The PDK used here is IHP SG13G2 with a modified .lib file: the timing, capacitance and power values were changed, while the .lef, .gds and wire RC files are unchanged. All results below are for the modified .lib, and differ from what the original PDK gives.

**config.mk**
```make
export PLATFORM = ihp-sg13g2
export DESIGN_NAME = ntt_seq
export DESIGN_NICKNAME = d
export VERILOG_FILES = /design/src/rtl/ntt_pkg.sv /design/src/rtl/mod_cnt.sv /design/src/rtl/ntt_seq.sv
export SDC_FILE = /design/constraint.sdc
export NUM_CORES = 1
export LEC_CHECK = 0
export ABC_AREA = 1
export BUFFER_PORTS_ARGS = -buffer_cell sg13g2_buf_2
export CORE_MARGIN = 20
export CORE_UTILIZATION = 48
export CTS_CLUSTER_DIAMETER = 30
export DETAILED_ROUTE_END_ITERATION = 8
export GPL_ROUTABILITY_DRIVEN = 0
export LIB_FILES = /design/modified/sg13g2_stdcell_typ_1p20V_25C.lib
export PLACE_DENSITY = 0.94
export SLEW_MARGIN = 40
export SYNTH_ARGS = -nofsm -noshare
export SYNTH_HDL_FRONTEND = slang
export SYNTH_SLANG_ARGS = --single-unit
```
**constraint.sdc**
```tcl
create_clock -name clk -period 2.3 [get_ports clk]
set_input_delay 0.115 -clock clk [delete_from_list [all_inputs] [get_ports clk]]
set_output_delay 0.115 -clock clk [all_outputs]
set_load 0.01 [all_outputs]
```
**src/rtl/ntt_pkg.sv**
```systemverilog
// Shared types, widths and the reorder-FIFO depth function for the NTT/INTT sequencer.
package ntt_pkg;

  localparam int N_DEF              = 256;
  localparam int LOG_N              = $clog2(N_DEF);
  localparam int NTT_STAGE_CNT      = LOG_N;
  localparam int MUL_STAGE_CNT      = 6;
  localparam int DATA_WIDTH         = 16;
  localparam int MAX_FIFO_ADDR_BITS = $clog2(N_DEF / 2);

  typedef enum logic [1:0] {S_IDLE, S_FEED, S_DRAIN, S_DONE} state_t;

  // Stage index i is in pipeline order; NTT walks the butterfly spans from largest to smallest.
  function automatic int fifo2_depth(input int stage, input logic mode,
                                     input int stages = NTT_STAGE_CNT,
                                     input int mul_lat = MUL_STAGE_CNT);
    int s;
    int hrs;
    s   = mode ? stage : stages - 1 - stage;
    hrs = 1 << s;
    if (hrs < mul_lat)      return mul_lat - hrs - 1;
    else if (hrs > mul_lat) return hrs - mul_lat - 1;
    else                    return 0;
  endfunction

  function automatic int fifo2_wrap(input int depth);
    return (depth <= 1) ? 0 : depth - 1;
  endfunction

endpackage

```
**src/rtl/mod_cnt.sv**
```systemverilog
// Wrapping address counter: advances on en, wraps after the run-time wrap value, sync clear.
module mod_cnt
  import ntt_pkg::*;
#(
  parameter int DEPTH = 2,
  parameter int W     = MAX_FIFO_ADDR_BITS
) (
  input  logic         clk,
  input  logic         rst,
  input  logic         en,
  input  logic         clr,
  input  logic [W-1:0] wrap,
  output logic [W-1:0] cnt
);

  logic w_last;

  // DEPTH bounds the count even if the selected wrap value is larger.
  assign w_last = (cnt >= wrap) || (cnt >= W'(DEPTH - 1));

  // NOTE: sequential state uses non-blocking assignments so every flop samples pre-edge values.
  always_ff @(posedge clk) begin
    if (!rst)      cnt <= '0;
    else if (clr)  cnt <= '0;
    else if (en)   cnt <= w_last ? '0 : cnt + W'(1);
  end

endmodule

```
**src/rtl/ntt_seq.sv**
```systemverilog
// Sequencer for the NTT/INTT pipeline: streams RAM into the pipeline, writes results back,
// and drives the per-stage reorder-FIFO and shared mul-delay-FIFO addresses.
module ntt_seq
  import ntt_pkg::*;
#(
  parameter int N       = N_DEF,
  parameter int STAGES  = NTT_STAGE_CNT,
  parameter int MUL_LAT = MUL_STAGE_CNT,
  parameter int TIMEOUT = 1024
) (
  input  logic                                         clk,
  input  logic                                         rst,
  input  logic                                         start,
  input  logic                                         mode,
  output logic                                         busy,
  output logic                                         done,
  output logic                                         err,
  output logic                                         mem_re,
  output logic [2*$clog2(N)-1:0]                       mem_raddr,
  input  logic [2*DATA_WIDTH-1:0]                      mem_rdata,
  output logic                                         pipe_in_en,
  output logic [2*DATA_WIDTH-1:0]                      pipe_in,
  input  logic                                         pipe_out_en,
  input  logic [2*DATA_WIDTH-1:0]                      pipe_out,
  input  logic [STAGES-1:0]                            fifo_en,
  output logic [STAGES-1:0][MAX_FIFO_ADDR_BITS-1:0]    fifo2_addr,
  output logic [MAX_FIFO_ADDR_BITS-1:0]                fifom_addr,
  output logic                                         mem_we,
  output logic [2*$clog2(N)-1:0]                       mem_waddr,
  output logic [2*DATA_WIDTH-1:0]                      mem_wdata
);

  localparam int LN   = $clog2(N);
  localparam int HW   = LN - 1;
  localparam int TO_W = $clog2(TIMEOUT + 1);
  localparam int FA_W = MAX_FIFO_ADDR_BITS;
  localparam logic [HW-1:0] LAST_BEAT = HW'(N / 2 - 1);

  state_t          r_state;
  logic            r_mode, r_busy, r_done, r_err;
  logic            r_mem_re, r_pipe_in_en, r_seen_out;
  logic [HW-1:0]   r_k, r_w;
  logic [TO_W-1:0] r_to_cnt;

  logic w_accept, w_active, w_any_en;

  assign w_accept = (r_state == S_IDLE) && start;
  assign w_active = (r_state == S_FEED) || (r_state == S_DRAIN);
  assign w_any_en = |fifo_en;

  always_ff @(posedge clk) begin
    if (!rst) begin
      r_state      <= S_IDLE;
      r_mode       <= 1'b0;
      r_busy       <= 1'b0;
      r_done       <= 1'b0;
      r_err        <= 1'b0;
      r_mem_re     <= 1'b0;
      r_pipe_in_en <= 1'b0;
      r_seen_out   <= 1'b0;
      r_k          <= '0;
      r_w          <= '0;
      r_to_cnt     <= '0;
    end else begin
      r_pipe_in_en <= r_mem_re;
      case (r_state)
        S_IDLE: if (start) begin
          r_state    <= S_FEED;
          r_mode     <= mode;
          r_err      <= 1'b0;
          r_busy     <= 1'b1;
          r_mem_re   <= 1'b1;
          r_seen_out <= 1'b0;
          r_k        <= '0;
          r_w        <= '0;
          r_to_cnt   <= '0;
        end
        S_FEED: begin
          if (pipe_out_en) begin
            r_w        <= r_w + HW'(1);
            r_seen_out <= 1'b1;
          end
          if (r_k == LAST_BEAT) begin
            r_state  <= S_DRAIN;
            r_mem_re <= 1'b0;
            r_to_cnt <= TO_W'(1);
          end else begin
            r_k <= r_k + HW'(1);
          end
        end
        S_DRAIN: begin
          if (pipe_out_en) begin
            r_w        <= r_w + HW'(1);
            r_seen_out <= 1'b1;
            if (r_w == LAST_BEAT) begin
              r_state <= S_DONE;
              r_done  <= 1'b1;
            end
          end else if (!r_seen_out) begin
            // r_to_cnt holds the number of cycles elapsed since the last feed beat.
            if (r_to_cnt == TO_W'(TIMEOUT - 1)) begin
              r_state <= S_DONE;
              r_done  <= 1'b1;
              r_err   <= 1'b1;
            end else begin
              r_to_cnt <= r_to_cnt + TO_W'(1);
            end
          end
        end
        S_DONE: begin
          r_state <= S_IDLE;
          r_busy  <= 1'b0;
          r_done  <= 1'b0;
        end
        default: r_state <= S_IDLE;
      endcase
    end
  end

  assign busy       = r_busy;
  assign done       = r_done;
  assign err        = r_err;
  assign mem_re     = r_mem_re;
  assign pipe_in_en = r_pipe_in_en;
  assign pipe_in    = mem_rdata;
  // N/2 is a power of two, so k + N/2 is k with the top address bit set.
  assign mem_raddr  = r_mem_re ? {1'b0, r_k, 1'b1, r_k} : '0;
  assign mem_we     = pipe_out_en && w_active;
  assign mem_waddr  = {1'b0, r_w, 1'b1, r_w};
  assign mem_wdata  = pipe_out;

  for (genvar gi = 0; gi < STAGES; gi++) begin : g_stage
    localparam int D_NTT  = fifo2_depth(gi, 1'b0, STAGES, MUL_LAT);
    localparam int D_INTT = fifo2_depth(gi, 1'b1, STAGES, MUL_LAT);
    localparam int D_MAX  = (D_NTT > D_INTT) ? D_NTT : D_INTT;

    logic [FA_W-1:0] w_wrap;
    assign w_wrap = r_mode ? FA_W'(fifo2_wrap(D_INTT)) : FA_W'(fifo2_wrap(D_NTT));

    mod_cnt #(.DEPTH((D_MAX < 1) ? 1 : D_MAX), .W(FA_W)) u_fifo2_cnt (
      .clk  (clk),
      .rst  (rst),
      .en   (fifo_en[gi]),
      .clr  (w_accept),
      .wrap (w_wrap),
      .cnt  (fifo2_addr[gi])
    );
  end

  mod_cnt #(.DEPTH(MUL_LAT - 1), .W(FA_W)) u_fifom_cnt (
    .clk  (clk),
    .rst  (rst),
    .en   (w_any_en),
    .clr  (w_accept),
    .wrap (FA_W'(MUL_LAT - 2)),
    .cnt  (fifom_addr)
  );

endmodule

```
**ihp-sg13g2_excerpts/config.mk**
```make
# Some lines of ihp-sg13g2/config.mk
# The design's config.mk overrides what is set with ?=.
export DONT_USE_CELLS += \
sg13g2_lgcp_1 \
sg13g2_sighold \
sg13g2_slgcp_1 \
sg13g2_dfrbp_2
export MIN_ROUTING_LAYER    ?= Metal2
export MAX_ROUTING_LAYER    ?= Metal5
```
**ihp-sg13g2_excerpts/tech.lef**
```lef
# Some lines of ihp-sg13g2/lef/sg13g2_tech.lef
LAYER Metal2
  TYPE ROUTING ;
  DIRECTION VERTICAL ;
  PITCH 0.48 ;
  WIDTH 0.20 ;
END Metal2
LAYER Metal3
  TYPE ROUTING ;
  DIRECTION HORIZONTAL ;
  PITCH 0.42 ;
  WIDTH 0.20 ;
END Metal3
LAYER Metal4
  TYPE ROUTING ;
  DIRECTION VERTICAL ;
  PITCH 0.48 ;
  WIDTH 0.20 ;
END Metal4
LAYER Metal5
  TYPE ROUTING ;
  DIRECTION HORIZONTAL ;
  PITCH 0.42 ;
  WIDTH 0.20 ;
END Metal5
# Some lines of ihp-sg13g2/lef/sg13g2_stdcell.lef
SITE CoreSite
  CLASS CORE ;
  SIZE 0.48 BY 3.78 ;
END CoreSite
```
**ihp-sg13g2_excerpts/setRC.tcl**
```tcl
# Some lines of ihp-sg13g2/setRC.tcl
# kohm/um and pF/um, for estimates until the routed wires are extracted.
set_layer_rc -layer Metal2 -resistance 2.53519E-03 -capacitance 1.69121E-04
set_layer_rc -layer Metal3 -resistance 1.54329E-03 -capacitance 1.82832E-04
set_layer_rc -layer Metal4 -resistance 6.31424E-04 -capacitance 1.66454E-04
set_layer_rc -layer Metal5 -resistance 6.84051E-04 -capacitance 8.57431E-05
set_wire_rc -signal -resistance 2.07259E-03 -capacitance 1.73072E-04
set_wire_rc -clock -resistance 2.48603E-03 -capacitance 1.44812E-04
```
**ihp-sg13g2_excerpts/modified/cells.lib**
```liberty
/* Modified .lib (not the original IHP SG13G2 values) */
/* Excerpt of the modified library that the flow read. Cells: for some kinds of gate, the type with
   the most total area after synthesis (run 1). It also covers part of the worst setup path after
   layout (run 1). Some of that path's arcs have their delay table, with only the index points near
   the path's slews and loads. The other tables are samples, cut to their first index points.
   Everything else is left out. */
/* /design/modified/sg13g2_stdcell_typ_1p20V_25C.lib (modified) */
library (sg13g2_stdcell_typ_1p20V_25C) {
  delay_model : table_lookup;
  capacitive_load_unit (1,pf);
  leakage_power_unit : "1pW";
  time_unit : "1ns";
  voltage_unit : "1V";
  input_threshold_pct_fall : 50;
  input_threshold_pct_rise : 50;
  nom_voltage : 1.2;
  output_threshold_pct_fall : 50;
  output_threshold_pct_rise : 50;
  slew_lower_threshold_pct_fall : 20;
  slew_lower_threshold_pct_rise : 20;
  slew_upper_threshold_pct_fall : 80;
  slew_upper_threshold_pct_rise : 80;
  power_lut_template (POWER_7x7ds1) {
    variable_1 : input_transition_time;
    variable_2 : total_output_net_capacitance;
  }
  lu_table_template (TIMING_DELAY_7x7ds1) {
    variable_1 : input_net_transition;
    variable_2 : total_output_net_capacitance;
  }
  power_lut_template (passive_POWER_7x1ds1) {
    variable_1 : input_transition_time;
  }
  cell (sg13g2_a21o_1) {
    area : 12.7008;
    cell_leakage_power : 188.372;
    pin (X) {
      direction : "output";
      function : "((A1*A2)+B1)";
      timing () {
        related_pin : "A1";
        timing_sense : positive_unate;
        timing_type : combinational;
        cell_rise (TIMING_DELAY_7x7ds1) {
          index_1 ("0.0186, 0.0966, 0.174");
          index_2 ("0.001, 0.0234");
          values ( \
            "0.130038, 0.243851", \
            "0.187795, 0.301809", \
            "0.228728, 0.34455" \
          );
        }
      }
    }
    pin (A1) {
      direction : "input";
      capacitance : 0.00279911;
      rise_capacitance : 0.00279128;
      fall_capacitance : 0.00280695;
    }
    pin (A2) {
      direction : "input";
      capacitance : 0.00289156;
      rise_capacitance : 0.00293693;
      fall_capacitance : 0.00284618;
    }
    pin (B1) {
      direction : "input";
      capacitance : 0.00271058;
      rise_capacitance : 0.00277684;
      fall_capacitance : 0.00264433;
    }
  }
  cell (sg13g2_and3_1) {
    area : 12.7008;
    cell_leakage_power : 180.394;
    pin (X) {
      direction : "output";
      function : "(A*B*C)";
      timing () {
        related_pin : "A";
        timing_sense : positive_unate;
        timing_type : combinational;
        cell_rise (TIMING_DELAY_7x7ds1) {
          index_1 ("0.0186, 0.0966, 0.174");
          index_2 ("0.001, 0.0234, 0.039");
          values ( \
            "0.159124, 0.292949, 0.370764", \
            "0.215409, 0.350138, 0.428462", \
            "0.256383, 0.393829, 0.472192" \
          );
        }
      }
    }
    pin (A) {
      direction : "input";
      capacitance : 0.00278929;
      rise_capacitance : 0.00278146;
      fall_capacitance : 0.00279711;
    }
    pin (B) {
      direction : "input";
      capacitance : 0.00276585;
      rise_capacitance : 0.00281218;
      fall_capacitance : 0.00271952;
    }
    pin (C) {
      direction : "input";
      capacitance : 0.00277473;
      rise_capacitance : 0.00283427;
      fall_capacitance : 0.00271519;
    }
  }
  cell (sg13g2_buf_1) {
    area : 7.2576;
    cell_leakage_power : 133.484;
    pin (X) {
      direction : "output";
      function : "A";
    }
    pin (A) {
      direction : "input";
      capacitance : 0.00228602;
      rise_capacitance : 0.00231566;
      fall_capacitance : 0.00225639;
    }
  }
  cell (sg13g2_buf_2) {
    area : 9.072;
    pin (X) {
      direction : "output";
      function : "A";
      timing () {
        related_pin : "A";
        timing_sense : positive_unate;
        timing_type : combinational;
        cell_rise (TIMING_DELAY_7x7ds1) {
          index_1 ("0.0186, 0.0966");
          index_2 ("0.001, 0.0468");
          values ( \
            "0.105969, 0.238522", \
            "0.176731, 0.311326" \
          );
        }
      }
    }
    pin (A) {
      direction : "input";
      capacitance : 0.00264545;
      rise_capacitance : 0.00268963;
      fall_capacitance : 0.00260128;
    }
  }
  cell (sg13g2_dfrbpq_1) {
    area : 48.9888;
    cell_leakage_power : 699.407;
    pin (Q) {
      direction : "output";
      function : "IQ";
    }
    pin (CLK) {
      direction : "input";
      capacitance : 0.00315744;
      rise_capacitance : 0.00338506;
      fall_capacitance : 0.00289187;
      internal_power () {
        rise_power (passive_POWER_7x1ds1) {
          index_1 ("0.0186, 0.0966, 0.174");
          values ( \
            "0.00905838, 0.00874161, 0.00876326" \
          );
        }
      }
    }
    pin (D) {
      direction : "input";
      capacitance : 0.00161837;
      rise_capacitance : 0.00160686;
      fall_capacitance : 0.00162988;
    }
    pin (RESET_B) {
      direction : "input";
      capacitance : 0.00579879;
      rise_capacitance : 0.00581011;
      fall_capacitance : 0.00578935;
    }
    ff (IQ,IQN) {
      clear : "RESET_B'";
      clocked_on : "CLK";
      next_state : "D";
    }
  }
  cell (sg13g2_dfrbpq_2) {
    area : 50.8032;
    pin (Q) {
      direction : "output";
      function : "IQ";
      timing () {
        related_pin : "CLK";
        timing_sense : non_unate;
        timing_type : rising_edge;
        cell_fall (TIMING_DELAY_7x7ds1) {
          index_1 ("0.0186, 0.0966");
          index_2 ("0.001, 0.0468");
          values ( \
            "0.291893, 0.401046", \
            "0.357653, 0.46668" \
          );
        }
      }
    }
    pin (CLK) {
      direction : "input";
      capacitance : 0.00316813;
      rise_capacitance : 0.00339614;
      fall_capacitance : 0.00290211;
    }
    pin (D) {
      direction : "input";
      capacitance : 0.00162254;
      rise_capacitance : 0.0016112;
      fall_capacitance : 0.00163389;
    }
    pin (RESET_B) {
      direction : "input";
      capacitance : 0.00584902;
      rise_capacitance : 0.00586083;
      fall_capacitance : 0.00583918;
    }
    ff (IQ,IQN) {
      clear : "RESET_B'";
      clocked_on : "CLK";
      next_state : "D";
    }
  }
  cell (sg13g2_inv_1) {
    area : 5.4432;
    cell_leakage_power : 78.124;
    pin (Y) {
      direction : "output";
      function : "!(A)";
      timing () {
        related_pin : "A";
        timing_sense : negative_unate;
        timing_type : combinational;
        cell_rise (TIMING_DELAY_7x7ds1) {
          index_1 ("0.0186, 0.0966");
          index_2 ("0.001, 0.0234, 0.039");
          values ( \
            "0.0255002, 0.105272, 0.15889", \
            "0.0493934, 0.15795, 0.213704" \
          );
        }
      }
      internal_power () {
        related_pin : "A";
        rise_power (POWER_7x7ds1) {
          index_1 ("0.0186, 0.0966, 0.174");
          index_2 ("0.001, 0.0234, 0.039");
          values ( \
            "0.00129061, 0.00165965, 0.00165458", \
            "0.00129023, 0.00145422, 0.00151938", \
            "0.00144619, 0.00140688, 0.00144624" \
          );
        }
      }
    }
    pin (A) {
      direction : "input";
      capacitance : 0.00283878;
      rise_capacitance : 0.00289001;
      fall_capacitance : 0.00278755;
    }
  }
  cell (sg13g2_inv_2) {
    area : 7.2576;
    pin (Y) {
      direction : "output";
      function : "!(A)";
      timing () {
        related_pin : "A";
        timing_sense : negative_unate;
        timing_type : combinational;
        cell_rise (TIMING_DELAY_7x7ds1) {
          index_1 ("0.0186, 0.0966, 0.174, 0.3294");
          index_2 ("0.001, 0.0468");
          values ( \
            "0.0221734, 0.104535", \
            "0.0417427, 0.157128", \
            "0.0512449, 0.19853", \
            "0.0625881, 0.262988" \
          );
        }
      }
    }
    pin (A) {
      direction : "input";
      capacitance : 0.00561813;
      rise_capacitance : 0.00571864;
      fall_capacitance : 0.00551762;
    }
  }
  cell (sg13g2_nand2_1) {
    area : 7.2576;
    cell_leakage_power : 123.493;
    pin (Y) {
      direction : "output";
      function : "!(A*B)";
      timing () {
        related_pin : "A";
        timing_sense : negative_unate;
        timing_type : combinational;
        cell_fall (TIMING_DELAY_7x7ds1) {
          index_1 ("0.0186, 0.0966");
          index_2 ("0.001, 0.0234, 0.039");
          values ( \
            "0.0319583, 0.131591, 0.199156", \
            "0.0561071, 0.175535, 0.243988" \
          );
        }
      }
      internal_power () {
        related_pin : "B";
        rise_power (POWER_7x7ds1) {
          index_1 ("0.0186, 0.0966, 0.174");
          index_2 ("0.001, 0.0234, 0.039");
          values ( \
            "0.00222505, 0.00239335, 0.00236519", \
            "0.00205104, 0.00223807, 0.002244", \
            "0.00218375, 0.00216773, 0.00221006" \
          );
        }
      }
    }
    pin (A) {
      direction : "input";
      capacitance : 0.00288593;
      rise_capacitance : 0.00292764;
      fall_capacitance : 0.00284422;
    }
    pin (B) {
      direction : "input";
      capacitance : 0.00297812;
      rise_capacitance : 0.00309603;
      fall_capacitance : 0.0028602;
    }
  }
  cell (sg13g2_nor2_1) {
    area : 7.2576;
    cell_leakage_power : 88.7281;
    pin (Y) {
      direction : "output";
      function : "!(A+B)";
      timing () {
        related_pin : "B";
        timing_sense : negative_unate;
        timing_type : combinational;
        cell_fall (TIMING_DELAY_7x7ds1) {
          index_1 ("0.0186, 0.0966, 0.174");
          index_2 ("0.001, 0.0234");
          values ( \
            "0.0315917, 0.106186", \
            "0.062203, 0.172485", \
            "0.0785428, 0.221986" \
          );
        }
      }
    }
    pin (A) {
      direction : "input";
      capacitance : 0.00334475;
      rise_capacitance : 0.0033134;
      fall_capacitance : 0.0033761;
    }
    pin (B) {
      direction : "input";
      capacitance : 0.00321097;
      rise_capacitance : 0.00329205;
      fall_capacitance : 0.00312987;
    }
  }
  cell (sg13g2_o21ai_1) {
    area : 9.072;
    cell_leakage_power : 151.968;
    pin (Y) {
      direction : "output";
      function : "!((A1+A2)*B1)";
      timing () {
        related_pin : "A1";
        timing_sense : negative_unate;
        timing_type : combinational;
        cell_rise (TIMING_DELAY_7x7ds1) {
          index_1 ("0.0186, 0.0966, 0.174");
          index_2 ("0.001, 0.0234");
          values ( \
            "0.0761993, 0.254935", \
            "0.108697, 0.291876", \
            "0.129828, 0.323492" \
          );
        }
      }
    }
    pin (A1) {
      direction : "input";
      capacitance : 0.00472017;
      rise_capacitance : 0.00484985;
      fall_capacitance : 0.00459049;
    }
    pin (A2) {
      direction : "input";
      capacitance : 0.00467684;
      rise_capacitance : 0.00493856;
      fall_capacitance : 0.00441512;
    }
    pin (B1) {
      direction : "input";
      capacitance : 0.00449348;
      rise_capacitance : 0.00461947;
      fall_capacitance : 0.0043675;
    }
  }
  cell (sg13g2_or2_1) {
    area : 9.072;
    cell_leakage_power : 195.321;
    pin (X) {
      direction : "output";
      function : "(A+B)";
      timing () {
        related_pin : "A";
        timing_sense : positive_unate;
        timing_type : combinational;
        cell_rise (TIMING_DELAY_7x7ds1) {
          index_1 ("0.0186, 0.0966");
          index_2 ("0.001, 0.0234");
          values ( \
            "0.0924414, 0.200639", \
            "0.15339, 0.262446" \
          );
        }
      }
    }
    pin (A) {
      direction : "input";
      capacitance : 0.00246875;
      rise_capacitance : 0.0024593;
      fall_capacitance : 0.00247819;
    }
    pin (B) {
      direction : "input";
      capacitance : 0.00229712;
      rise_capacitance : 0.00234896;
      fall_capacitance : 0.00224527;
    }
  }
  cell (sg13g2_tiehi) {
    area : 7.2576;
    cell_leakage_power : 85.9378;
    pin (L_HI) {
      direction : "output";
      function : "1";
    }
  }
  cell (sg13g2_xor2_1) {
    area : 14.5152;
    cell_leakage_power : 171.88;
    pin (X) {
      direction : "output";
      function : "(A^B)";
      timing () {
        related_pin : "A";
        timing_sense : non_unate;
        timing_type : combinational;
        cell_rise (TIMING_DELAY_7x7ds1) {
          index_1 ("0.0186, 0.0966, 0.174");
          index_2 ("0.001, 0.0234, 0.039");
          values ( \
            "0.0722332, 0.23452, 0.345671", \
            "0.107428, 0.275233, 0.386745", \
            "0.128965, 0.309505, 0.42195" \
          );
        }
      }
    }
    pin (A) {
      direction : "input";
      capacitance : 0.00563036;
      rise_capacitance : 0.00569738;
      fall_capacitance : 0.00556334;
    }
    pin (B) {
      direction : "input";
      capacitance : 0.0050329;
      rise_capacitance : 0.00511243;
      fall_capacitance : 0.00495336;
    }
  }
}
```
Results with the modified .lib:
Use of the excerpt's cells after synthesis (run 1):

Instances and area
* dfrbpq_1: number 81, area of all instances 3968.1 um2
* nand2_1: number 111, area of all instances 805.6 um2
* inv_1: number 141, area of all instances 767.5 um2
* buf_1: number 105, area of all instances 762.0 um2
* o21ai_1: number 35, area of all instances 317.5 um2
* a21o_1: number 15, area of all instances 190.5 um2
* nor2_1: number 16, area of all instances 116.1 um2
* and3_1: number 5, area of all instances 63.5 um2
* or2_1: number 7, area of all instances 63.5 um2
* xor2_1: number 4, area of all instances 58.1 um2
* buf_2: number 3, area of all instances 27.2 um2
* inv_2: number 1, area of all instances 7.3 um2
* tiehi: number 1, area of all instances 7.3 um2
* other types (12): number 132, area of all instances 1261.0 um2
* total: number 657, area of all instances 8415.2 um2

Slew, load and delay along the final worst setup path (run 1):

Extracted parasitics: loads include the wires, and delays are computed at the effective capacitance, not at the whole load.

* path kind: register to output
* clock arrival at the launching flip-flop: 0.6985 ns

Arcs
* dfrbpq_2: arc CLK to Q, edge in and out rise to fall, wire delay to the input 0.0000 ns, slew at the input 0.0831 ns, fanout 5, load 0.0237 pF, cell delay 0.4003 ns, output arrival 1.0988 ns
* inv_1: arc A to Y, edge in and out fall to rise, wire delay to the input 0.0001 ns, slew at the input 0.0854 ns, fanout 3, load 0.0112 pF, cell delay 0.0935 ns, output arrival 1.1924 ns
* nand2_1: arc A to Y, edge in and out rise to fall, wire delay to the input 0.0001 ns, slew at the input 0.0786 ns, fanout 2, load 0.0117 pF, cell delay 0.1051 ns, output arrival 1.2976 ns
* inv_2: arc A to Y, edge in and out fall to rise, wire delay to the input 0.0001 ns, slew at the input 0.0906 ns, fanout 8, load 0.0340 pF, cell delay 0.1214 ns, output arrival 1.4191 ns
* nor2_1: arc B to Y, edge in and out rise to fall, wire delay to the input 0.0001 ns, slew at the input 0.1089 ns, fanout 1, load 0.0041 pF, cell delay 0.0810 ns, output arrival 1.5003 ns
* inv_1: arc A to Y, edge in and out fall to rise, wire delay to the input 0.0000 ns, slew at the input 0.0525 ns, fanout 2, load 0.0081 pF, cell delay 0.0651 ns, output arrival 1.5654 ns
* nand2_1: arc A to Y, edge in and out rise to fall, wire delay to the input 0.0001 ns, slew at the input 0.0563 ns, fanout 3, load 0.0197 pF, cell delay 0.1346 ns, output arrival 1.7000 ns
* inv_2: arc A to Y, edge in and out fall to rise, wire delay to the input 0.0004 ns, slew at the input 0.1323 ns, fanout 2, load 0.0152 pF, cell delay 0.0864 ns, output arrival 1.7868 ns
* buf_2: arc A to X, edge in and out rise to rise, wire delay to the input 0.0002 ns, slew at the input 0.0691 ns, fanout 1, load 0.0131 pF, cell delay 0.1872 ns, output arrival 1.9742 ns

* arrival: 1.9744 ns
* required time: 2.1850 ns
* setup slack: 0.2106 ns

Results with the modified .lib:
==> flow_metrics.env, run 1 <==
export IMPL_grt_max_degree=17
export IMPL_antenna_left=0
export IMPL_crit_path_start_kind="flip-flop"
export IMPL_p_switching_uw=854
export IMPL_powerDensity_nw_per_um2=324
export IMPL_wl_per_cell_um=19.8
export IMPL_fin_ws_ns=0.211
export IMPL_grt_pass1_vias=3924
export IMPL_worst_hold_path_type="input port to output port"
export IMPL_place_port_buffers=94
export IMPL_reg2reg_depth=11
export IMPL_drtIter0Drc=209
export IMPL_layout_nets=868
export IMPL_cts_buffers=17
export IMPL_dpl_instance_area_sq_um=9320
export IMPL_antenna_found_initial=0
export IMPL_critPathKind="flip-flop to output port"
export IMPL_tightest_slew_ns=0.355
export IMPL_clk_path_buf_depth=2
export IMPL_p_int_uw=2390
export IMPL_synth_top_area_frac=0.472
export IMPL_first_pass_iters=4
export IMPL_ys_types=25
export IMPL_synth_avg_cell_area_sq_um=12.8
export IMPL_coreArea_sq_um=17000
export IMPL_ys_seq_area_frac=0.472
export IMPL_wl_metal4_um=608
export IMPL_via_per_inst=5.03
export IMPL_cp_max_fo=8
export IMPL_drive_above_1_share=0.158
export IMPL_hold_ws_ns=0.230
export IMPL_drv_fanout=1
export IMPL_worstPathArrival_ns=1.97
export IMPL_remaining_drc_errors=0
export IMPL_tap_cells=0
export IMPL_p_clk_frac=0.285
export IMPL_clkSinkCount=81
export IMPL_maxSlewHeadroom=0.859
export IMPL_pwr_share_comb=0.184
export IMPL_clk_latency_ns=0.70
export IMPL_cts_tree="built"
export IMPL_fin_worst_skew_ns=0.00782
export IMPL_n_antenna_cell=0
export IMPL_status="complete, but fails checks"
export IMPL_wl_metal3_mm=6.38
export IMPL_setup_viol=0
export IMPL_cts_clk_slew_worst_paths_ns=0.08
export IMPL_synth_top_area_cell="dfrbpq_1"
export IMPL_ys_ff_latch=81
export IMPL_grt_pass1_wl_mm=25.0
export IMPL_timing_hold_violations_final=0
export IMPL_rsz0062_at_grt="false"
export IMPL_place_hpwl_mm=12.5
export IMPL_dieArea_sq_um=29700
export IMPL_place_ws_ns=0.155
export IMPL_synth_area_sq_um=8420
export IMPL_io_pins=242
export IMPL_clock_fmax_mhz=479
export IMPL_grt_usage=0.0736
export IMPL_ys_warnings_count=1
export IMPL_seqPwrFrac=0.531
export IMPL_switching_share=0.263
export IMPL_fin_cells=804
export IMPL_dp_cells=758
export IMPL_period_needed_ns=2.09
export IMPL_min_period_over_period=0.908
export IMPL_p_leak_uw=0.688
export IMPL_fill_cells=958
export IMPL_failed_checks="max-fanout violations"
export IMPL_htree_levels=4
export IMPL_vdd_drop_max_v=0.00646
export IMPL_wirelength_mm=16.0
export IMPL_initial_core_util=0.496
export IMPL_syn_inst=657
export IMPL_vias=4047
export IMPL_end_kind="output port"
export IMPL_hold_depth=0
export IMPL_grt_overflow=0
export IMPL_worst_ep_required_time_ns=2.18
export IMPL_setup_tns_ns=0
export IMPL_die_x_um=172
export IMPL_cts_root_buffer="buf_4"
export IMPL_die_h_um=172
export IMPL_highest_signal_layer="Metal5"
export IMPL_wl_metal2_mm=8.95
export IMPL_area_growth_pct=19.0
export IMPL_drv_slew=0
export IMPL_fin_area_sq_um=10000
export IMPL_synth_area_top_cells="dfrbpq_1, nand2_1, inv_1, buf_1, nand3_1"
export IMPL_drv_cap=0
export IMPL_row_count=34
-- final cells by class --
class | count | area, sq um | share of cell area
flip-flops and latches | 81 | 3980 | 0.397
multi-input cells | 323 | 2840 | 0.284
repair buffers | 126 | 1220 | 0.122
inverters | 142 | 780 | 0.0779
tie cells | 100 | 726 | 0.0725
clock buffers | 17 | 392 | 0.0391
clock inverters | 15 | 81.6 | 0.00815
-- cells by family (layout without fill, tap and decap cells) --
group | after synthesis | in the layout | share of synthesized area
AOI/OAI and AO/OA | 64 | 64 | 0.0768
xor gates and xnor gates | 4 | 4 | 0.00690
buffers and inverters | 251 | 300 | 0.189
DFF | 81 | 81 | 0.472
other | 2 | 100 | 0.00172
and+or+nand+nor | 255 | 255 | 0.254
-- flip-flops by register name, indices dropped and copies added (netlist names) --
register / count
g_stage.u_fifo2_cnt.cnt: 44
r_to_cnt: 11
r_k: 7
r_w: 7
u_fifom_cnt.cnt: 3
r_state: 2
busy: 1
done: 1
err: 1
mem_re: 1
pipe_in_en: 1
r_mode: 1
r_seen_out: 1
-- Yosys cell counts --
library cell	instances
and3_1	5
a21o_1	15
or2_1	7
tielo	1
nor2_2	2
o21ai_1	35
nor2_1	16
nor4_1	6
buf_1	105
tiehi	1
nand3_1	78
dfrbpq_1	81
inv_1	141
nor3_1	1
nand3b_1	3
nand4_1	7
a21oi_1	12
buf_8	1
inv_2	1
xor2_1	4
buf_2	3
nand2b_1	18
a221oi_1	2
nand2_1	111
nand2_2	1
-- power groups by stage --
stage	clock network [uW]	registers (uW)	logic [uW]
after detailed placement	0	1760	564
after global placement	0	1750	549
after floorplan	0	1750	438
final	926	1720	597
after CTS	954	1720	581
after global routing	1010	1730	672
-- final timing paths --
| path | startpoint | endpoint | slack [ns] |
|---|---|---|---|
| worst max-delay path | r_state[0] | mem_we | 0.21 |
| worst min-delay path | pipe_out[0] | mem_wdata[0] | 0.23 |
| worst max register to register | r_k[2] | r_to_cnt[7] | 0.25 |
| worst min register to register | r_to_cnt[10] | r_to_cnt[10] | 0.49 |
-- worst max-delay path: stages, from the launching register on --
cell and delay (ns):
dfrbpq_2 0.40, inv_1 0.09, nand2_1 0.11, inv_2 0.12, nor2_1 0.08, inv_1 0.07, nand2_1 0.13, inv_2 0.09
buf_2 0.19
-- through the flow --
step	total power (uW)	util
after floorplan	2190	-
after global placement	2300	0.549
after detailed placement	2320	0.549
after CTS	3250	0.589
after global routing	3410	0.590
final	3240	0.590
-- timing repair --
item	4_1_cts	5_1_grt
hold buffers	12	0
resized for setup	0	9
endpoints found under the setup margin	0	25
setup buffers	0	2
hold endpoints to repair	49	0
-- metal layers --
metal,global-route usage,vias up
Metal4,0.000622,2
Metal3,0.107,130
Metal2,0.198,1742
Metal1,-,2173
Metal5,0,-
-- cells in the final DEF (no fill, tap or decap) --
master / count
dlygate4sd3_1: 12
a21o_1: 15
buf_1: 15
a221oi_1: 2
nor2_1: 16
nand2_2: 1
nor2_2: 2
dfrbpq_1: 77
nand2_1: 111
xor2_1: 4
nand2b_1: 18
buf_8: 17
dfrbpq_2: 4
a21oi_1: 12
nor3_1: 1
nand4_1: 7
o21ai_1: 35
nor4_1: 6
nand3b_1: 3
tiehi: 82
tielo: 18
inv_2: 4
inv_1: 153
nand3_1: 78
buf_4: 1
and3_1: 5
buf_2: 98
or2_1: 7
(Power assumes the default switching activity.)
==> run 2: changes to the inputs <==
- CORE_UTILIZATION: 48 -> 52
- PLACE_DENSITY: 0.94 -> 0.95
- clock period: 2.3 -> 2.5 ns (I/O delays scaled with it)
Results with the modified .lib:
==> flow_metrics.env, run 2 (same netlist as run 1, synthesis figures left out) <==
export IMPL_crit_top_cell="inv_1"
export IMPL_clock_fmax_mhz=441
export IMPL_remaining_drc_errors=0
export IMPL_slowest_delay_ns=0.38
export IMPL_largest_register_ffs=44
export IMPL_dp_cells=753
export IMPL_grt_overflow=0
export IMPL_cts_buffers=17
export IMPL_drv_slew=0
export IMPL_fill_cells=806
export IMPL_cts_tree="built"
export IMPL_fin_worst_skew_ns=0.00744
export IMPL_clk_path_buf_depth=2
export IMPL_grt_pass1_wl_mm=24.7
export IMPL_drtIter0Drc=162
export IMPL_timing_hold_violations_final=0
export IMPL_crit_slowest_cell="dfrbpq_1"
export IMPL_crit_path_cell_trace="nand3_1 > inv_1 > nand4_1 > inv_1 > nand4_1 > inv_1 > nand4_1 > nand2_2 > buf_8 > nand2_1 > o21ai_1 > nand2_1 > inv_1"
export IMPL_place_port_buffers=94
export IMPL_reg2reg_slack_ns=0.23
export IMPL_r2r_end="r_to_cnt[5]"
export IMPL_fin_area_sq_um=9990
export IMPL_p_clk_frac=0.282
export IMPL_p_int_uw=2190
export IMPL_clkSinkCount=81
export IMPL_antenna_found_initial=0
export IMPL_wl_per_cell_um=19.4
export IMPL_critPathLaunch="r_to_cnt[0]"
export IMPL_cts_clk_slew_worst_paths_ns=0.08
export IMPL_maxSlewHeadroom=0.856
export IMPL_vias=4032
export IMPL_vdd_drop_max_v=0.00636
export IMPL_io_pins=242
export IMPL_fin_cells=801
export IMPL_place_ws_ns=0.253
export IMPL_powerDensity_nw_per_um2=295
export IMPL_grt_pass1_vias=3930
export IMPL_antenna_left=0
export IMPL_failed_checks="max-fanout violations"
export IMPL_die_x_um=167
export IMPL_n_antenna_cell=0
export IMPL_drive_above_1_share=0.150
export IMPL_htree_levels=4
export IMPL_r2r_start="r_to_cnt[0]"
export IMPL_layout_nets=865
export IMPL_rsz0062_at_grt="true"
export IMPL_crit_path_start_kind="flip-flop"
export IMPL_pwr_share_comb=0.181
export IMPL_cts_root_buffer="buf_4"
export IMPL_end_kind="flip-flop"
export IMPL_worst_ep_required_time_ns=3.01
export IMPL_cp_top_family="simple AND/OR/NAND/NOR gates"
export IMPL_area_growth_pct=18.7
export IMPL_initial_core_util=0.549
export IMPL_fin_ws_ns=0.232
export IMPL_reg2reg_depth=13
export IMPL_coreArea_sq_um=15300
export IMPL_dieArea_sq_um=28000
export IMPL_cp_num_buf_inv=5
export IMPL_largest_registers="g_stage.u_fifo2_cnt.cnt x44, r_to_cnt x11"
export IMPL_p_leak_uw=0.546
export IMPL_worstPathArrival_ns=2.78
export IMPL_top_register="g_stage.u_fifo2_cnt.cnt"
export IMPL_min_period_over_period=0.907
export IMPL_via_per_inst=5.03
export IMPL_drv_fanout=1
export IMPL_mostFrequentLayoutCell="inv_1"
export IMPL_period_needed_ns=2.27
export IMPL_first_pass_iters=4
export IMPL_tightest_slew_ns=0.360
export IMPL_worst_hold_path_type="input port to output port"
export IMPL_cp_max_fo=8
export IMPL_setup_viol=0
export IMPL_grt_max_degree=17
export IMPL_place_hpwl_mm=12.1
export IMPL_tap_cells=0
export IMPL_dpl_instance_area_sq_um=9280
export IMPL_die_h_um=167
export IMPL_final_cell_mix="inv_1, nand2_1, buf_2"
export IMPL_seqPwrFrac=0.537
export IMPL_wirelength_mm=15.6
export IMPL_drv_cap=0
export IMPL_status="complete, but fails checks"
export IMPL_clk_latency_ns=0.70
export IMPL_switching_share=0.257
export IMPL_row_count=32
export IMPL_critPathKind="flip-flop to flip-flop"
export IMPL_grt_usage=0.0760
export IMPL_hold_end="mem_wdata[0]"
export IMPL_p_switching_uw=759
export IMPL_hold_depth=0
export IMPL_worstHoldStart="pipe_out[0]"
==> run 2: cell types whose count changed in the layout (fill, tap and decap cells not counted) <==
cell           previous run  this run
dfrbpq_2                  4         0
inv_2                     4         2
inv_1                   153       155
dfrbpq_1                 77        81
dlygate4sd3_1            12        13
buf_2                    98        97
buf_1                    15        12
==> run 2: what timing repair did <==
action | in CTS | in global routing
setup buffers | 0 | 3
endpoints found under the hold margin | 47 | 0
setup endpoints to repair | 0 | 10
hold buffers | 13 | 0
gates resized for setup | 0 | 2
==> run 2: area by class of cell <==
cell class / count / area (sq um) / area share
timing repair buffer: 123 / 1200 / 0.120
multi-input combinational: 323 / 2840 / 0.285
tie: 100 / 726 / 0.0726
sequential: 81 / 3970 / 0.397
clock inverter: 15 / 81.6 / 0.00817
inverter: 142 / 777 / 0.0777
clock buffer: 17 / 392 / 0.0392
==> run 2: per-layer routing <==
layer,GRT usage,vias to the layer above,wire length [um]
Metal5,0,-,0
Metal4,0.00192,0,495
Metal3,0.119,102,6780
Metal2,0.192,1757,8280
Metal1,-,2173,-
==> run 2: power groups by stage <==
| stage | Clock (uW) | Combinational (uW) | Sequential, uW |
|---|---|---|---|
| 2_1_floorplan | 0 | 403 | 1610 |
| 3_3_place_gp | 0 | 495 | 1620 |
| 3_5_place_dp | 0 | 508 | 1620 |
| 4_1_cts | 852 | 524 | 1580 |
| 5_1_grt | 911 | 610 | 1590 |
| 6_report | 833 | 534 | 1580 |
==> run 2: metrics by stage <==
stage | power (uW) | utilization | hold slack, ns | TNS (ns)
final | 2950 | 0.652 | 0.250 | 0
after global routing | 3110 | 0.652 | 0.250 | -0.214
after CTS | 2960 | 0.650 | 0.250 | 0
after detailed placement | 2130 | 0.605 | 0.250 | 0
after global placement | 2110 | 0.605 | 0.250 | 0
after floorplan | 2010 | - | 0.275 | 0
==> run 2: worst max-delay path by stage <==
| stage | endpoint | slack (ns) | depth (start not counted) |
|---|---|---|---|
| global route | r_to_cnt[6] | -0.07 | 13 |
| floorplan | r_to_cnt[9] | 0.54 | 11 |
| detailed placement | r_w[4] | 0.25 | 8 |
| global placement | r_w[2] | 0.33 | 8 |
| CTS | r_mode | 0.13 | 7 |
| finish | r_to_cnt[5] | 0.23 | 13 |
==> run 3: changes to the inputs <==
- CORE_UTILIZATION: 52 -> 42
- PLACE_DENSITY: 0.95 -> 0.85
Results with the modified .lib:
==> flow_metrics.env, run 3 (same netlist as run 1, synthesis figures left out) <==
export IMPL_status="complete, but fails checks"
export IMPL_failed_checks="max-fanout violations"
export IMPL_antenna_found_initial=0
export IMPL_end_kind="flip-flop"
export IMPL_multi_input_area_sq_um=2840
export IMPL_crit_slowest_cell="dlygate4sd3_1"
export IMPL_cts_root_buffer="buf_8"
export IMPL_rsz0062_at_grt="false"
export IMPL_tap_cells=0
export IMPL_wl_metal4_um=471
export IMPL_ff_latch_area_sq_um=3970
export IMPL_area_growth_pct=23.0
export IMPL_cts_clk_slew_worst_paths_ns=0.07
export IMPL_largest_register_ffs=44
export IMPL_use_metal3=0.0995
export IMPL_r2r_end="r_mode"
export IMPL_cts_tree="built"
export IMPL_powerDensity_nw_per_um2=335
export IMPL_grt_usage=0.0648
export IMPL_reg2reg_depth=7
export IMPL_worst_ep_required_time_ns=2.90
export IMPL_antenna_left=0
export IMPL_setup_tns_ns=0
export IMPL_pwr_share_comb=0.150
export IMPL_hold_ws_ns=0.250
export IMPL_drtIter0Drc=245
export IMPL_final_cell_mix="inv_1, nand2_1, buf_2"
export IMPL_clock_fmax_mhz=458
export IMPL_drv_fanout=1
export IMPL_worstHoldStart="pipe_out[18]"
export IMPL_grt_overflow=0
export IMPL_wl_metal2_mm=8.66
export IMPL_drive_above_1_share=0.146
export IMPL_hold_depth=0
export IMPL_cp_max_fo=5
export IMPL_layout_nets=866
export IMPL_r2r_start="r_state[0]"
export IMPL_min_period_over_period=0.873
export IMPL_worstPathArrival_ns=2.58
export IMPL_place_hpwl_mm=12.5
export IMPL_top_usage_layer="Metal2"
export IMPL_fin_worst_skew_ns=0.00733
export IMPL_grt_pass1_vias=3956
export IMPL_timing_hold_violations_final=0
export IMPL_crit_path_cell_trace="nor2_2 > nand2_1 > buf_1 > inv_1 > nand3_1 > o21ai_1 > dlygate4sd3_1"
export IMPL_mostFrequentLayoutCell="inv_1"
export IMPL_drv_cap=0
export IMPL_p_int_uw=2630
export IMPL_hold_end="mem_wdata[18]"
export IMPL_cts_buffers=17
export IMPL_first_pass_iters=4
export IMPL_switching_share=0.242
export IMPL_clk_latency_ns=0.62
export IMPL_io_pins=242
export IMPL_row_count=36
export IMPL_slowest_delay_ns=0.75
export IMPL_largest_registers="g_stage.u_fifo2_cnt.cnt x44, r_to_cnt x11"
export IMPL_drv_slew=0
export IMPL_use_metal4=0.00365
export IMPL_n_antenna_cell=0
export IMPL_maxSlewHeadroom=0.855
export IMPL_seqPwrFrac=0.458
export IMPL_reg2reg_slack_ns=0.32
export IMPL_place_port_buffers=94
export IMPL_period_needed_ns=2.18
export IMPL_wl_per_cell_um=19.5
export IMPL_cts_resized=0
export IMPL_grt_pass1_wl_mm=24.6
export IMPL_die_h_um=182
export IMPL_dieArea_sq_um=33000
export IMPL_setup_viol=0
export IMPL_wirelength_mm=15.7
export IMPL_top_register="g_stage.u_fifo2_cnt.cnt"
export IMPL_p_leak_uw=0.875
export IMPL_via_per_inst=4.93
export IMPL_htree_levels=4
export IMPL_remaining_drc_errors=0
export IMPL_grt_max_degree=17
export IMPL_p_switching_uw=839
export IMPL_use_metal2=0.164
export IMPL_clkSinkCount=81
export IMPL_tightest_slew_ns=0.363
export IMPL_clk_path_buf_depth=2
export IMPL_crit_path_start_kind="flip-flop"
export IMPL_coreArea_sq_um=19200
export IMPL_vdd_drop_max_v=0.00585
export IMPL_fill_cells=1110
export IMPL_die_x_um=182
export IMPL_initial_core_util=0.438
export IMPL_critPathKind="flip-flop to flip-flop"
export IMPL_worst_hold_path_type="input port to output port"
export IMPL_wl_metal3_mm=6.54
export IMPL_vias=3957
export IMPL_p_clk_frac=0.391
==> run 3: cell types whose count changed in the layout (fill, tap and decap cells not counted) <==
cell,before,now
buf_1,12,15
buf_16,0,16
buf_2,97,95
buf_4,1,0
buf_8,17,2
inv_1,155,156
inv_2,2,1
==> run 3: worst max-delay path: cells and delay by family, from the launching register on <==
| family | cells | cell delay [ns] |
|---|---|---|
| DFF | 1 | 0.42 |
| and+or+nand+nor | 3 | 0.38 |
| AOI/OAI and AO/OA | 1 | 0.08 |
| buffers and inverters | 3 | 1.10 |
==> run 3: power by group through the flow <==
stage / Sequential [uW] / Combinational, uW / Clock (uW)
final: 1590 / 522 / 1360
after global routing: 1600 / 594 / 1450
after CTS: 1590 / 519 / 1390
after detailed placement: 1620 / 502 / 0
after global placement: 1620 / 496 / 0
after floorplan: 1610 / 403 / 0
==> run 3: layout make-up <==
class                           count  share of cell area
Timing Repair Buffer              124               0.117
Tie cell                          100              0.0701
Inverter                          142              0.0748
Sequential cell                    81               0.383
Multi-Input combinational cell    323               0.275
Clock inverter                     15             0.00789
Clock buffer                       17              0.0724
==> run 3: per-stage QoR <==
| step | power [uW] | setup slack, ns | cell area (sq um) | cells | util |
|---|---|---|---|---|---|
| 2_1_floorplan | 2010 | 0.535 | 9130 | 755 | - |
| 3_3_place_gp | 2120 | 0.393 | 9300 | 756 | 0.484 |
| 3_5_place_dp | 2130 | 0.319 | 9300 | 756 | 0.484 |
| 4_1_cts | 3500 | 0.134 | 10300 | 801 | 0.539 |
| 5_1_grt | 3650 | 0.0779 | 10400 | 802 | 0.539 |
| 6_report | 3470 | 0.318 | 10400 | 802 | 0.539 |
==> run 3: worst max-delay path by stage <==
stage           startpoint                             to  slack (ns)  depth (start not counted)
4_1_cts         r_state[0]                         r_mode        0.13                          7
3_3_place_gp    r_state[1]  g_stage[0].u_fifo2_cnt.cnt[5]        0.39                          8
5_1_grt        r_to_cnt[1]                    r_to_cnt[5]        0.08                         13
6_report        r_state[0]                         r_mode        0.32                          7
2_1_floorplan       r_k[0]                    r_to_cnt[9]        0.54                         11
3_5_place_dp    r_state[1]  g_stage[0].u_fifo2_cnt.cnt[5]        0.32                          8
==> run 3: repair_timing <==
item / 4_1_cts / 5_1_grt
setup buffers: 0 / 1
hold endpoints to repair: 31 / 0
hold buffers: 13 / 0
endpoints found under the setup margin: 0 / 1
==> run 3: layer usage <==
layer / up-vias / part of all wire
Metal1: 2173 / -
Metal2: 1699 / 0.55
Metal3: 85 / 0.42
Metal4: 0 / 0.030
Metal5: - / 0
